## src/rtl/shift_unit.sv

```systemverilog
// shift_unit: multi-cycle shifter (SLL/SRL/SRA, optional ROR) that moves the
// operand by at most STEP bit positions per clock.
// Optional feature macro: SHIFT_UNIT_ROTATE_EN enables op=11 as rotate-right;
// without it op=11 behaves as SRL and no rotate path is built.
module shift_unit #(
    parameter int WIDTH = 32,
    parameter int STEP  = 1
) (
    input  logic                     clk,
    input  logic                     rst,
    input  logic                     start,
    input  logic [1:0]               op,
    input  logic [WIDTH-1:0]         a,
    input  logic [$clog2(WIDTH)-1:0] shamt,
    output logic                     busy,
    output logic                     done,
    output logic [WIDTH-1:0]         result
);

    localparam int SW = $clog2(WIDTH);
    // One extra bit so STEP == WIDTH is representable.
    localparam logic [SW:0] STEP_V = (SW+1)'(STEP);

    localparam logic [1:0] OP_SLL = 2'b00;
    localparam logic [1:0] OP_SRA = 2'b10;
`ifdef SHIFT_UNIT_ROTATE_EN
    localparam logic [1:0] OP_ROR  = 2'b11;
    localparam logic [SW:0] WIDTH_V = (SW+1)'(WIDTH);
`endif

    typedef enum logic [1:0] {
        IDLE  = 2'd0,
        SHIFT = 2'd1,
        DONE  = 2'd2
    } state_t;

    state_t           state;
    state_t           state_nxt;
    logic [WIDTH-1:0] work_q;
    logic [SW-1:0]    remain_q;
    logic [1:0]       op_q;

    logic [SW:0]      remain_ext;
    logic [SW:0]      step_amt;
    logic [SW:0]      remain_left;
    logic [WIDTH-1:0] work_nxt;

    // One partial shift of n positions; SRA keeps the MSB, which still holds the
    // captured sign bit because every earlier partial shift preserved it.
    function automatic logic [WIDTH-1:0] shift_step(
        input logic [WIDTH-1:0] v,
        input logic [1:0]       o,
        input logic [SW:0]      n
    );
        logic [WIDTH-1:0] r;
        case (o)
            OP_SLL:  r = v << n;
            OP_SRA:  r = $unsigned($signed(v) >>> n);
`ifdef SHIFT_UNIT_ROTATE_EN
            OP_ROR:  r = (v >> n) | (v << (WIDTH_V - n));
`endif
            default: r = v >> n;
        endcase
        return r;
    endfunction

    // Per-cycle distance is min(STEP, remaining).
    assign remain_ext  = {1'b0, remain_q};
    assign step_amt    = (remain_ext > STEP_V) ? STEP_V : remain_ext;
    assign remain_left = remain_ext - step_amt;
    assign work_nxt    = shift_step(work_q, op_q, step_amt);

    // State register.
    always_ff @(posedge clk or negedge rst) begin
        if (!rst) begin
            state <= IDLE;
        end else begin
            state <= state_nxt;
        end
    end

    // Next-state and status outputs; busy/done decode straight from state.
    always_comb begin
        state_nxt = state;
        busy      = 1'b0;
        done      = 1'b0;
        case (state)
            IDLE: begin
                if (start) begin
                    state_nxt = (shamt != '0) ? SHIFT : DONE;
                end
            end
            SHIFT: begin
                busy = 1'b1;
                if (remain_left == '0) begin
                    state_nxt = DONE;
                end
            end
            DONE: begin
                busy      = 1'b1;
                done      = 1'b1;
                state_nxt = IDLE;
            end
            default: state_nxt = IDLE;
        endcase
    end

    // Capture on accept, step the working value, publish result entering DONE.
    always_ff @(posedge clk or negedge rst) begin
        if (!rst) begin
            work_q   <= '0;
            remain_q <= '0;
            op_q     <= '0;
            result   <= '0;
        end else begin
            case (state)
                IDLE: begin
                    if (start) begin
                        work_q   <= a;
                        remain_q <= shamt;
                        op_q     <= op;
                        if (shamt == '0) begin
                            result <= a;
                        end
                    end
                end
                SHIFT: begin
                    work_q   <= work_nxt;
                    remain_q <= remain_left[SW-1:0];
                    if (remain_left == '0) begin
                        result <= work_nxt;
                    end
                end
                default: begin
                end
            endcase
        end
    end

endmodule
```

## config.mk

```make
export PLATFORM = ihp-sg13g2
export DESIGN_NAME = shift_unit
export DESIGN_NICKNAME = d
export VERILOG_FILES = /design/src/rtl/shift_unit.sv
export SDC_FILE = /design/constraint.sdc
export NUM_CORES = 1
export LEC_CHECK = 0
export ABC_CLOCK_PERIOD_IN_PS = 2600
export BUFFER_PORTS_ARGS = -buffer_cell sg13g2_buf_1
export CAP_MARGIN = 0
export CELL_PAD_IN_SITES_DETAIL_PLACEMENT = 0
export CELL_PAD_IN_SITES_GLOBAL_PLACEMENT = 1
export CORE_MARGIN = 24
export CORE_UTILIZATION = 49
export DETAILED_ROUTE_END_ITERATION = 16
export GPL_TIMING_DRIVEN = 0
export PLACE_DENSITY_LB_ADDON = 0.1
export SLEW_MARGIN = 15
export SYNTH_ARGS = -nofsm -noshare
export SYNTH_HDL_FRONTEND = slang
export SYNTH_SLANG_ARGS = --single-unit
export TNS_END_PERCENT = 10
```

## constraint.sdc

```tcl
create_clock -name clk -period 2.6 [get_ports clk]
set_input_delay 0.52 -clock clk [delete_from_list [all_inputs] [get_ports clk]]
set_output_delay 0.52 -clock clk [all_outputs]
set_load 0.02 [all_outputs]
```

## ihp-sg13g2_excerpts/config.mk

```make
# Some lines of ihp-sg13g2/config.mk
# A value set with ?= is a default, which the design's own settings replace.
export DONT_USE_CELLS += \
sg13g2_lgcp_1 \
sg13g2_sighold \
sg13g2_slgcp_1 \
sg13g2_dfrbp_2
export IO_PLACER_V ?= Metal2
export IO_PLACER_H ?= Metal3
export MIN_ROUTING_LAYER    ?= Metal2
export MAX_ROUTING_LAYER    ?= Metal5
```

## ihp-sg13g2_excerpts/tech.lef

```lef
# Some lines of ihp-sg13g2/lef/sg13g2_tech.lef
LAYER Metal2
  TYPE ROUTING ;
  DIRECTION VERTICAL ;
  PITCH 0.48 ;
  WIDTH 0.20 ;
END Metal2
LAYER Metal3
  TYPE ROUTING ;
  DIRECTION HORIZONTAL ;
  PITCH 0.42 ;
  WIDTH 0.20 ;
END Metal3
LAYER Metal4
  TYPE ROUTING ;
  DIRECTION VERTICAL ;
  PITCH 0.48 ;
  WIDTH 0.20 ;
END Metal4
LAYER Metal5
  TYPE ROUTING ;
  DIRECTION HORIZONTAL ;
  PITCH 0.42 ;
  WIDTH 0.20 ;
END Metal5
# Some lines of ihp-sg13g2/lef/sg13g2_stdcell.lef
SITE CoreSite
  CLASS CORE ;
  SIZE 0.48 BY 3.78 ;
END CoreSite
```

## ihp-sg13g2_excerpts/setRC.tcl

```tcl
# Some lines of ihp-sg13g2/setRC.tcl
# Resistance in kohm and capacitance in pF, per um of wire. Final timing uses extracted values instead.
set_layer_rc -layer Metal2 -resistance 2.53519E-03 -capacitance 1.69121E-04
set_layer_rc -layer Metal3 -resistance 1.54329E-03 -capacitance 1.82832E-04
set_layer_rc -layer Metal4 -resistance 6.31424E-04 -capacitance 1.66454E-04
set_layer_rc -layer Metal5 -resistance 6.84051E-04 -capacitance 8.57431E-05
set_wire_rc -signal -resistance 2.07259E-03 -capacitance 1.73072E-04
set_wire_rc -clock -resistance 2.48603E-03 -capacitance 1.44812E-04
```

## ihp-sg13g2_excerpts/cells.lib

```liberty
/* Excerpt of the cell library that the flow read, with its values unchanged. It holds, for a
   selection of cell families, the type with the most instances after synthesis of run 1. Some cells
   of the worst setup path after layout of run 1 are included. Delay tables are given for some arcs
   of that path. Further tables are examples, with their first few index points only. Other cells,
   attributes and tables are omitted. */
/* ihp-sg13g2/lib/sg13g2_stdcell_typ_1p20V_25C.lib */
library (sg13g2_stdcell_typ_1p20V_25C) {
  delay_model : table_lookup;
  capacitive_load_unit (1,pf);
  leakage_power_unit : "1pW";
  time_unit : "1ns";
  voltage_unit : "1V";
  nom_temperature : 25;
  nom_voltage : 1.2;
  operating_conditions (sg13g2_stdcell_typ_1p20V_25C) {
    process : 1;
    temperature : 25;
    voltage : 1.2;
  }
  lu_table_template (TIMING_DELAY_7x7ds1) {
    variable_1 : input_net_transition;
    variable_2 : total_output_net_capacitance;
  }
  power_lut_template (passive_POWER_7x1ds1) {
    variable_1 : input_transition_time;
  }
  cell (sg13g2_a22oi_1) {
    area : 10.8486;
    cell_leakage_power : 138.865;
    pin (Y) {
      direction : "output";
      function : "!((A1*A2)+(B1*B2))";
    }
    pin (A1) {
      direction : "input";
      capacitance : 0.00310361;
    }
    pin (A2) {
      direction : "input";
      capacitance : 0.00309569;
    }
    pin (B1) {
      direction : "input";
      capacitance : 0.00303787;
    }
    pin (B2) {
      direction : "input";
      capacitance : 0.00301539;
    }
  }
  cell (sg13g2_buf_1) {
    area : 7.2576;
    pin (X) {
      direction : "output";
      function : "A";
      timing () {
        related_pin : "A";
        timing_sense : positive_unate;
        timing_type : combinational;
        cell_rise (TIMING_DELAY_7x7ds1) {
          index_1 ("0.0186, 0.0966, 0.174, 0.3294, 0.6408, 1.263, 2.5074");
          index_2 ("0.001, 0.0234, 0.039, 0.0648, 0.108, 0.18, 0.3");
          values ( \
            "0.0497009, 0.115315, 0.158891, 0.230819, 0.350969, 0.551218, 0.884669", \
            "0.0829743, 0.149228, 0.192875, 0.26469, 0.385024, 0.585176, 0.91895", \
            "0.103788, 0.170779, 0.214343, 0.286279, 0.406452, 0.606907, 0.940268", \
            "0.132908, 0.202704, 0.246186, 0.317797, 0.437829, 0.63809, 0.971759", \
            "0.172056, 0.249008, 0.292117, 0.363637, 0.483223, 0.683356, 1.01661", \
            "0.224761, 0.315172, 0.358203, 0.429152, 0.5489, 0.747993, 1.08054", \
            "0.295565, 0.406667, 0.45348, 0.525325, 0.64542, 0.845755, 1.1786" \
          );
        }
      }
    }
    pin (A) {
      direction : "input";
      capacitance : 0.00226339;
    }
  }
  cell (sg13g2_dfrbpq_1) {
    area : 48.9888;
    cell_leakage_power : 510.516;
    pin (Q) {
      direction : "output";
      function : "IQ";
    }
    pin (CLK) {
      direction : "input";
      capacitance : 0.00276968;
      internal_power () {
        rise_power (passive_POWER_7x1ds1) {
          index_1 ("0.0186, 0.0966");
          values ( \
            "0.0110468, 0.0106605" \
          );
        }
      }
    }
    pin (D) {
      direction : "input";
      capacitance : 0.00141962;
    }
    pin (RESET_B) {
      direction : "input";
      capacitance : 0.00508666;
    }
    ff (IQ,IQN) {
      clear : "RESET_B'";
      clocked_on : "CLK";
      next_state : "D";
    }
  }
  cell (sg13g2_mux2_1) {
    area : 18.144;
    cell_leakage_power : 246.339;
    pin (X) {
      direction : "output";
      function : "(!S*A0)+(S*A1)";
    }
    pin (A0) {
      direction : "input";
      capacitance : 0.00278055;
    }
    pin (A1) {
      direction : "input";
      capacitance : 0.00288461;
    }
    pin (S) {
      direction : "input";
      capacitance : 0.00505031;
    }
  }
  cell (sg13g2_nand2b_1) {
    area : 9.072;
    pin (Y) {
      direction : "output";
      function : "!(!A_N*B)";
      timing () {
        related_pin : "B";
        timing_sense : negative_unate;
        timing_type : combinational;
        cell_rise (TIMING_DELAY_7x7ds1) {
          index_1 ("0.0186, 0.0966, 0.174, 0.3294, 0.6408, 1.263, 2.5074");
          index_2 ("0.001, 0.0234, 0.039, 0.0648, 0.108, 0.18, 0.3");
          values ( \
            "0.0261567, 0.0904872, 0.133911, 0.205497, 0.325273, 0.524883, 0.85685", \
            "0.0523392, 0.133828, 0.178331, 0.250164, 0.369948, 0.569893, 0.901993", \
            "0.0661732, 0.168479, 0.217948, 0.292339, 0.412477, 0.611799, 0.94405", \
            "0.0846568, 0.222798, 0.284512, 0.370442, 0.498059, 0.700032, 1.03219", \
            "0.107456, 0.302077, 0.38495, 0.496777, 0.649932, 0.870633, 1.21111", \
            "0.133244, 0.404969, 0.52356, 0.674861, 0.878904, 1.1514, 1.53669", \
            "0.157814, 0.532113, 0.700797, 0.920418, 1.20266, 1.57268, 2.06406" \
          );
        }
      }
    }
    pin (A_N) {
      direction : "input";
      capacitance : 0.00224218;
    }
    pin (B) {
      direction : "input";
      capacitance : 0.00302537;
    }
  }
}
```

# [After elaboration in Yosys (flattened, before gate mapping)]
# Index checks and enable logic that the tools add are counted.
[word_totals] register_bits=73 output_inout_bits=34 elab_cells=43
[classes] addsub=1 n_lt_le_gt_ge=1 eq_ne=6 n_shift=3 mux=16 reduce_logical=11
[ops] cell="$pmux W32 S2" count=3
[ops] cell="$mux W32" count=4
[ops] cell="$shl A32 B5 Y32" count=1
[ops] cell="$shr A32 B5 Y32" count=1
[ops] cell="$sshr A32 B5 Y32" count=1
[ops] cell="$mux W5" count=2
[ops] cell="$pmux W5 S2" count=1
[ops] cell="$logic_not A6 Y1" count=1
[ops] cell="$mux W2" count=3
[ops] cell="$ne A2 B2 Y1 const B" count=3
[ops] cell="$reduce_and A2 Y1" count=3
[ops] cell="$sub A5 B5 Y6" count=1
[ops] cell="$gt A5 B1 Y1 const B" count=1
[ops] cell="$logic_not A5 Y1" count=1
[ops] cell="$reduce_bool A5 Y1" count=1
[ops] cell="$eq A2 B2 Y1 const B" count=2
[ops] cell="$logic_not A2 Y1" count=2
[ops] cell="$pmux W2 S2" count=1
[ops] cell="$reduce_and A4 Y1" count=1
[ops] cell="$eq A2 B1 Y1 const B" count=1
[ops] cell="$mux W1" count=2
[ops] cell="$reduce_bool A2 Y1" count=1
[ops] cell="$reduce_or A2 Y1" count=1

# [Logic depth before layout (Yosys ltp)]
# Gate-level depths: netlist of run 1.
[depth] depth_word=6 depth_mapped=8 mapped_depth_nobuf=5

# [Worst setup path before layout of run 1]
# OpenSTA, ideal clock, no wires.
[synth_timing] kind="flip-flop to output port" from="reg state[1]" to="out busy" t_arrival_ns=0.773 t_required_ns=2.080 slack_ns=1.307 path_stages_with_launch=6 path_buffers=3 path_cell_list="dfrbpq_1 -> buf_2 -> nand2b_1 -> buf_1 -> buf_1 -> nand2b_1"
[synth_between] elab_chain_cells=3 elab_cells_between_ends=4 classes_between="eq/ne: 2; mux: 1; reduce/logical: 1"
[synth_rtl] element="start, declared" line_no="37" text="state_t state;"
[synth_rtl] element="start signal, assigned" line_no="78" text="state <= state_nxt;"
[synth_rtl] element="$eq A2 B1 Y1 or $eq A2 B2 Y1 (tied branches)" line_no="87" text="case (state)"
[synth_rtl] element="$reduce_or A2 Y1 (no line) (*)"
[synth_rtl] element="$mux W1 (*)" line_no="87"
[synth_rtl] element="end, declared" line_no="15" text="output logic busy,"
# Every way passes the cells marked *; elsewhere a longest branch is shown, timed or not.

# [Worst setup path after layout of run 1]
[layout_timing] from="reg state[0]" to="out busy"
# Same word-level chain as after synthesis.

# [Cells and area after synthesis of run 1, for the excerpt's cell types]
[synth_cell_usage] cell="dfrbpq_1" count=73 total_area_um2=3576.2
[synth_cell_usage] cell="a22oi_1" count=65 total_area_um2=705.2
[synth_cell_usage] cell="mux2_1" count=63 total_area_um2=1143.1
[synth_cell_usage] cell="buf_1" count=16 total_area_um2=116.1
[synth_cell_usage] cell="nand2b_1" count=5 total_area_um2=45.4
[synth_cell_usage] cell="types not in the excerpt (22)" count=229 total_area_um2=1995.8
[synth_cell_usage] cell="all cells" count=451 total_area_um2=7581.7

# [Cell delays on the worst setup path of the routed design of run 1]
# Loads are pin plus wire capacitance. Wire resistance can move a delay away from a plain table lookup.
[layout_path_start] kind="flip-flop to output port" launch_clk_at_ns=0.3352
[layout_path_arcs] cell="dfrbpq_1" arc="CLK to Q" edge_in_out="rise to fall" wire_delay_in_ns=0.0000 input_slew_ns=0.0348 load_cap_pF=0.0032 arc_delay_ns=0.1674 out_arrival_ns=0.5026
[layout_path_arcs] cell="buf_2" arc="A to X" edge_in_out="fall to fall" wire_delay_in_ns=0.0000 input_slew_ns=0.0202 load_cap_pF=0.0094 arc_delay_ns=0.0730 out_arrival_ns=0.5757
[layout_path_arcs] cell="buf_1" arc="A to X" edge_in_out="fall to fall" wire_delay_in_ns=0.0001 input_slew_ns=0.0270 load_cap_pF=0.0332 arc_delay_ns=0.1332 out_arrival_ns=0.7090
[layout_path_arcs] cell="nand2b_1" arc="B to Y" edge_in_out="fall to rise" wire_delay_in_ns=0.0005 input_slew_ns=0.1082 load_cap_pF=0.0029 arc_delay_ns=0.0616 out_arrival_ns=0.7710
[layout_path_arcs] cell="buf_1" arc="A to X" edge_in_out="rise to rise" wire_delay_in_ns=0.0000 input_slew_ns=0.0440 load_cap_pF=0.0574 arc_delay_ns=0.2207 out_arrival_ns=0.9918
[layout_path_arcs] cell="buf_1" arc="A to X" edge_in_out="rise to rise" wire_delay_in_ns=0.0007 input_slew_ns=0.2381 load_cap_pF=0.0183 arc_delay_ns=0.1683 out_arrival_ns=1.1608
[layout_path_arcs] cell="buf_1" arc="A to X" edge_in_out="rise to rise" wire_delay_in_ns=0.0001 input_slew_ns=0.0852 load_cap_pF=0.0510 arc_delay_ns=0.2204 out_arrival_ns=1.3812
[layout_path_arcs] cell="nand2b_1" arc="B to Y" edge_in_out="rise to fall" wire_delay_in_ns=0.0019 input_slew_ns=0.2122 load_cap_pF=0.0032 arc_delay_ns=0.0926 out_arrival_ns=1.4758
[layout_path_arcs] cell="buf_1" arc="A to X" edge_in_out="fall to fall" wire_delay_in_ns=0.0000 input_slew_ns=0.0542 load_cap_pF=0.0228 arc_delay_ns=0.1218 out_arrival_ns=1.5976
[layout_capture] t_arrival_ns=1.5979 t_required_ns=2.0800 slack_ns=0.4821

==> results_dict.tcl, run 1 <==
set metrics [dict create \
    outcome "finished, violations left" \
    violations "max-fanout violations" \
    grt_pass1_vias 3977 \
    synth-simple-area-share 0.0979 \
    period_share 0.815 \
    die_h_um 172 \
    clk_path_buf_depth 2 \
    netlist_top_cells_count "dfrbpq_1, a22oi_1, mux2_1, a21oi_1, nor2_1" \
    worst_slack_ns 0.482 \
    rsz0062_at_grt "no" \
    worst-slew-pin-transition_ns 0.277 \
    combPwrFrac 0.449 \
    p_leak_nw 432 \
    design.core.area_um2 15000 \
    nNetsFinal 633 \
    placement.cell_area_um2 8460 \
    grt_max_degree 17 \
    finClkSkew_ns 0.00449 \
    synthMuxAreaShare 0.151 \
    drv_slew 0 \
    yosysMostFrequentCell "dfrbpq_1" \
    synth_xor_area_frac 0 \
    final_area_um2 8890 \
    hold_path_class "register to register" \
    power_switching_mw 2.13 \
    wl_per_cell_um 30.5 \
    min_to "result[0]$_DFFE_PN0P_" \
    fin_crit_ns 2.12 \
    min-delay-start "result[0]$_DFFE_PN0P_" \
    ys_types 27 \
    synthTopCellsByArea "dfrbpq_1, mux2_1, a22oi_1" \
    timing.rr.start "state[0]$_DFFE_PN0P_" \
    cp.required_ns 2.08 \
    dr.pass1.iters 4 \
    max_cap_violations 0 \
    vias_per_cell 6.50 \
    ys_seq_area_frac 0.472 \
    r2r_end "result[13]$_DFFE_PN0P_" \
    routabilityCongestion 0.482 \
    cts_tree "built" \
    clockPowerShare 0.129 \
    grtUsageTotal 0.0849 \
    antenna_found_initial 0 \
    p_sw_frac 0.345 \
    synth_compound_area_frac 0.192 \
    die_w_um 172 \
    syn_area_per_cell_um2 16.8 \
    cts_sinks 73 \
    setup-tns-final_ns 0 \
    ant_nets 0 \
    grt_pass1_wl_um 27700 \
    reg2regPathDepth 11 \
    die_area_um2 29700 \
    vias 3873 \
    cp-start-kind "register" \
    cp_max_fo 8 \
    pre_cts_ws_ns 0.675 \
    yosys_warnings 1 \
    synth_comb_area_leader "compound AO/OA/AOI/OAI gates" \
    powerDensity_nw_per_um2 693 \
    synth_ff_type "dfrbpq_1" \
    antenna_cells 0 \
    power.share.sequential 0.422 \
    crit_path_end_kind "primary output" \
    worstSetupPathType "register to primary output" \
    fp-row-count 32 \
    drv_fanout 1 \
    place_hpwl_um 14400 \
    h-tree-depth 4 \
    syn_area_um2 7580 \
    p_int_mw 4.03 \
    synth.largest_area_cell "dfrbpq_1" \
    nWellTaps 0 \
    cts_setup_buffers 0 \
    finalSetupViolCount 0 \
    start_util 0.504 \
    clock_latency_ns 0.34 \
    rrSetupSlack_ns 0.92 \
    fmax_mhz 472 \
    hold_violations 0 \
    post-route-util 0.591 \
    nFillCells 844 \
    drive_above_1_share 0.0721 \
    drt_iter0_markers 183 \
    hold_depth 2 \
    port-buffer-count 75 \
    synth_nets 493 \
    worst_ep_arrival_time_ns 1.60 \
    yosys.area.top_type_share 0.472 \
    wirelength_um 18200 \
    overflow 0 \
    ioPinCount 76 \
    cts-root-buf "buf_4" \
    areaGrowthSynthToFinish_pct 17.2 \
    slew_headroom 0.890 \
    drcViolationCount 0 \
    yosys_register_bits 73 \
    clkTransAtPathRegs_ns 0.03 \
    numCtsBuffers 17 \
    total_power_mw 6.16 \
    cts-hold-fix-buffers 0 \
    syn_inst 451 \
    cts_resized 0 \
    ir_drop_mv 9.44 \
]
==> placed cells by master, fill, tap and decap left out, types with 4 or more instances in the layout <==
master	n
nand2_1	35
a22oi_1	65
o21ai_1	16
buf_2	16
buf_4	4
nand2b_1	5
a21oi_1	62
buf_1	137
mux2_1	63
dfrbpq_1	73
buf_8	17
nor2_1	38
inv_1	44
==> registers in the layout, summed over array words and instances (netlist names) <==
register / count
result: 32
work_q: 32
remain_q: 5
op_q: 2
state: 2
==> power by group through the flow <==
stage | Clock, mW | Sequential [mW] | Combinational, mW
after floorplan | 0 | 2.68 | 1.82
after global placement | 0 | 2.60 | 2.56
after detailed placement | 0 | 2.61 | 2.75
after CTS | 0.806 | 2.60 | 2.77
after global routing | 0.855 | 2.65 | 3.05
final | 0.797 | 2.60 | 2.76
==> stage by stage <==
| stage | hold WS (ns) | std cells |
|---|---|---|
| 2_1_floorplan | 0.272 | 451 |
| 3_3_place_gp | 0.278 | 526 |
| 3_5_place_dp | 0.286 | 572 |
| 4_1_cts | 0.295 | 596 |
| 5_1_grt | 0.316 | 596 |
| 6_report | 0.292 | 596 |
==> layer usage <==
| metal | up-vias | GRT usage | wire length (µm) |
|---|---|---|---|
| Metal3 | 110 | 0.135 | 8260 |
| Metal5 | - | 0 | 7 |
| Metal2 | 1820 | 0.210 | 9280 |
| Metal4 | 2 | 0.00338 | 657 |
| Metal1 | 1941 | - | - |
==> critical path, stage by stage (launching register included) <==
cell	delay, ns
dfrbpq_1	0.17
buf_2	0.07
buf_1	0.13
nand2b_1	0.06
buf_1	0.22
buf_1	0.17
buf_1	0.22
nand2b_1	0.09
buf_1	0.12
==> worst max-delay path by stage <==
| stage | cells past startpoint | end | from | slack [ns] |
|---|---|---|---|---|
| 2_1_floorplan | 5 | busy | state[1]$_DFFE_PN0P_ | 1.31 |
| 3_3_place_gp | 1 | result[5]$_DFFE_PN0P_ | rst | 0.03 |
| 3_5_place_dp | 10 | result[13]$_DFFE_PN0P_ | start | 0.67 |
| 4_1_cts | 8 | busy | state[0]$_DFFE_PN0P_ | 0.42 |
| 5_1_grt | 8 | busy | state[0]$_DFFE_PN0P_ | 0.29 |
| 6_report | 8 | busy | state[0]$_DFFE_PN0P_ | 0.48 |
==> area by class of cell <==
| type | instances | area [µm²] | share of cell area |
|---|---|---|---|
| Buffer | 39 | 464 | 0.0522 |
| Clock buffer | 17 | 392 | 0.0441 |
| Clock inverter | 7 | 38.1 | 0.00428 |
| Inverter | 37 | 201 | 0.0226 |
| Multi-Input combinational cell | 302 | 3340 | 0.376 |
| Sequential cell | 73 | 3580 | 0.402 |
| Timing Repair Buffer | 121 | 878 | 0.0988 |
==> cells by family (layout without fill, tap and decap cells) <==
| family | count (synthesis) | in the layout |
|---|---|---|
| flops | 73 | 73 |
| simple gates | 93 | 93 |
| mux | 63 | 63 |
| buf+inv | 76 | 221 |
| compound gates | 146 | 146 |
Power figures use the tool's default switching activity.
==> inputs of run 2 (changes only) <==
--- a/config.mk
+++ b/config.mk
@@ -5,13 +5,13 @@
 export SDC_FILE = /design/constraint.sdc
 export NUM_CORES = 1
 export LEC_CHECK = 0
-export ABC_CLOCK_PERIOD_IN_PS = 2600
+export ABC_CLOCK_PERIOD_IN_PS = 1800
 export BUFFER_PORTS_ARGS = -buffer_cell sg13g2_buf_1
 export CAP_MARGIN = 0
 export CELL_PAD_IN_SITES_DETAIL_PLACEMENT = 0
 export CELL_PAD_IN_SITES_GLOBAL_PLACEMENT = 1
 export CORE_MARGIN = 24
-export CORE_UTILIZATION = 49
+export CORE_UTILIZATION = 41
 export DETAILED_ROUTE_END_ITERATION = 16
 export GPL_TIMING_DRIVEN = 0
 export PLACE_DENSITY_LB_ADDON = 0.1
==> constraint.sdc (replaced) <==
create_clock -name clk -period 1.8 [get_ports clk]
set_input_delay 0.36 -clock clk [delete_from_list [all_inputs] [get_ports clk]]
set_output_delay 0.36 -clock clk [all_outputs]
set_load 0.02 [all_outputs]
==> run 2 against run 1 <==
- the run still ends with max-fanout violations unresolved
- design area rose by 0.12%
- utilization fell by 9.6 points
- via count fell by 2.7%
- wire length rose by 2.7%
- final cell count did not move
- largest cell class unchanged
- largest power group unchanged
==> results_dict.tcl, run 2 (synthesis gave the netlist of run 1 again) <==
set metrics [dict create \
    r2r_end "result[27]$_DFFE_PN0P_" \
    cp_max_fo 8 \
    worst_slack_ns 0.177 \
    cp_common_cell "buf_2" \
    critical-path-max-stage-delay_ns 0.18 \
    drive_above_1_share 0.0789 \
    finClkSkew_ns 0.00872 \
    fp-row-count 35 \
    numCtsBuffers 17 \
    nFillCells 1115 \
    powerDensity_nw_per_um2 1010 \
    clk_path_buf_depth 2 \
    drcViolationCount 0 \
    die_w_um 184 \
    violations "max-fanout violations" \
    grtUsageTotal 0.0769 \
    port-buffer-count 75 \
    slew_headroom 0.893 \
    grt_pass1_wl_um 29000 \
    hold_violations 0 \
    layout_common_cells "buf_1, dfrbpq_1, a22oi_1, mux2_1, a21oi_1" \
    design.core.area_um2 18000 \
    drv_fanout 1 \
    grt_pass1_vias 4109 \
    die_area_um2 33900 \
    worst_ep_arrival_time_ns 1.26 \
    worstSetupPathType "register to primary output" \
    drt_iter0_markers 219 \
    cts_tree "built" \
    crit_family "buffers and inverters" \
    timing.rr.start "remain_q[1]$_DFFE_PN0P_" \
    routabilityCongestion 0.499 \
    top_regs "result (32), work_q (32), remain_q (5)" \
    rsz0062_at_grt "no" \
    antenna_cells 0 \
    outcome "finished, violations left" \
    ir_drop_mv 9.63 \
    die_h_um 184 \
    cts-root-buf "buf_4" \
    worst-slew-pin-transition_ns 0.268 \
    nWellTaps 0 \
    finalSetupViolCount 0 \
    ioPinCount 76 \
    antenna_found_initial 0 \
    areaGrowthSynthToFinish_pct 17.4 \
    wl_per_cell_um 31.4 \
    crit_path_end_kind "primary output" \
    period_share 0.902 \
    final_area_um2 8900 \
    cp_num_buf_inv 5 \
    crit_cells 7 \
    nNetsFinal 633 \
    place_hpwl_um 14800 \
    fin_crit_ns 1.62 \
    cp.required_ns 1.44 \
    pre_cts_ws_ns 0.0192 \
    cts_sinks 73 \
    dp_cells 572 \
    grt_max_degree 17 \
    cp-start-kind "register" \
    clock_latency_ns 0.34 \
    drv_slew 0 \
    vias_per_cell 6.32 \
    final_common_cell "buf_1" \
    clkTransAtPathRegs_ns 0.03 \
    wirelength_um 18700 \
    vias 3768 \
    crit_start "state[0]$_DFFE_PN0P_" \
    reg2regPathDepth 8 \
    instances_no_fill 596 \
    timing.hold.ws_ns 0.217 \
    start_util 0.422 \
    fmax_mhz 616 \
    ant_nets 0 \
    max_cap_violations 0 \
    rrSetupSlack_ns 0.25 \
    crit_slowest_cell "dfrbpq_1" \
    p_leak_nw 603 \
    overflow 0 \
    dr.pass1.iters 4 \
    critPathCapture "busy" \
    h-tree-depth 4 \
    hold_path_class "input pin to register" \
    cp_cell_sequence "buf_2 > buf_2 > nand2b_2 > buf_1 > buf_2 > nand2b_1 > buf_1" \
    placement.cell_area_um2 8460 \
]
## run 2: changes by cell type in the layout (fill, tap and decap cells not counted)
cell,delta
nand2b_1,-1
buf_1,-3
nand2b_2,+1
buf_2,+3
## run 2: repair_timing
action,in CTS,in global routing
setup buffers,1,0
resized for setup,1,3
hold buffers,0,0
cloned,0,0
setup endpoints to repair,1,9
pin swaps,0,0
## run 2: worst min path at each step
stage,start,depth (start not counted),end
floorplan,work_q[0]$_DFFE_PN0P_,2,work_q[0]$_DFFE_PN0P_
global placement,result[31]$_DFFE_PN0P_,2,result[31]$_DFFE_PN0P_
detailed placement,result[0]$_DFFE_PN0P_,2,result[0]$_DFFE_PN0P_
CTS,op[0],2,op_q[0]$_DFFE_PN0P_
global route,op[0],2,op_q[0]$_DFFE_PN0P_
finish,op[0],2,op_q[0]$_DFFE_PN0P_
## run 2: worst reg2reg max path, stage by stage, from the launching register on
cell and delay (ns):
dfrbpq_1 0.22, or3_1 0.21, or3_1 0.16, buf_8 0.11, buf_16 0.08, buf_1 0.20, mux2_1 0.19, a22oi_1 0.15
a21oi_1 0.11
## run 2: cell type report
class / count / area, µm² / share of cell area
plain buffers: 38 / 457 / 0.0514
inverters: 37 / 201 / 0.0226
multi-input cells: 302 / 3350 / 0.376
flip-flops and latches: 73 / 3580 / 0.402
repair buffers: 122 / 891 / 0.100
clock inverters: 7 / 38.1 / 0.00428
clock buffers: 17 / 392 / 0.0440
## run 2: metal layers
layer   GRT usage  up-vias  routed length (µm)
Metal5          0        -                   0
Metal4   0.000266        0                 209
Metal3      0.129       52                8750
Metal2      0.184     1780                9740
Metal1          -     1936                   -
## run 2: per-stage QoR
step	power [mW]	util	setup TNS [ns]
detailed placement	7.77	0.471	0
global placement	7.51	0.452	-46.77
finish	8.95	0.495	0
CTS	8.97	0.495	0
global route	9.56	0.495	0
floorplan	6.50	-	0
## run 2: report_power, final
group          total [mW]  internal [mW]  switching (mW)
Clock                1.15          0.682           0.472
Sequential           3.77           3.37           0.396
Combinational        4.03           1.78            2.25
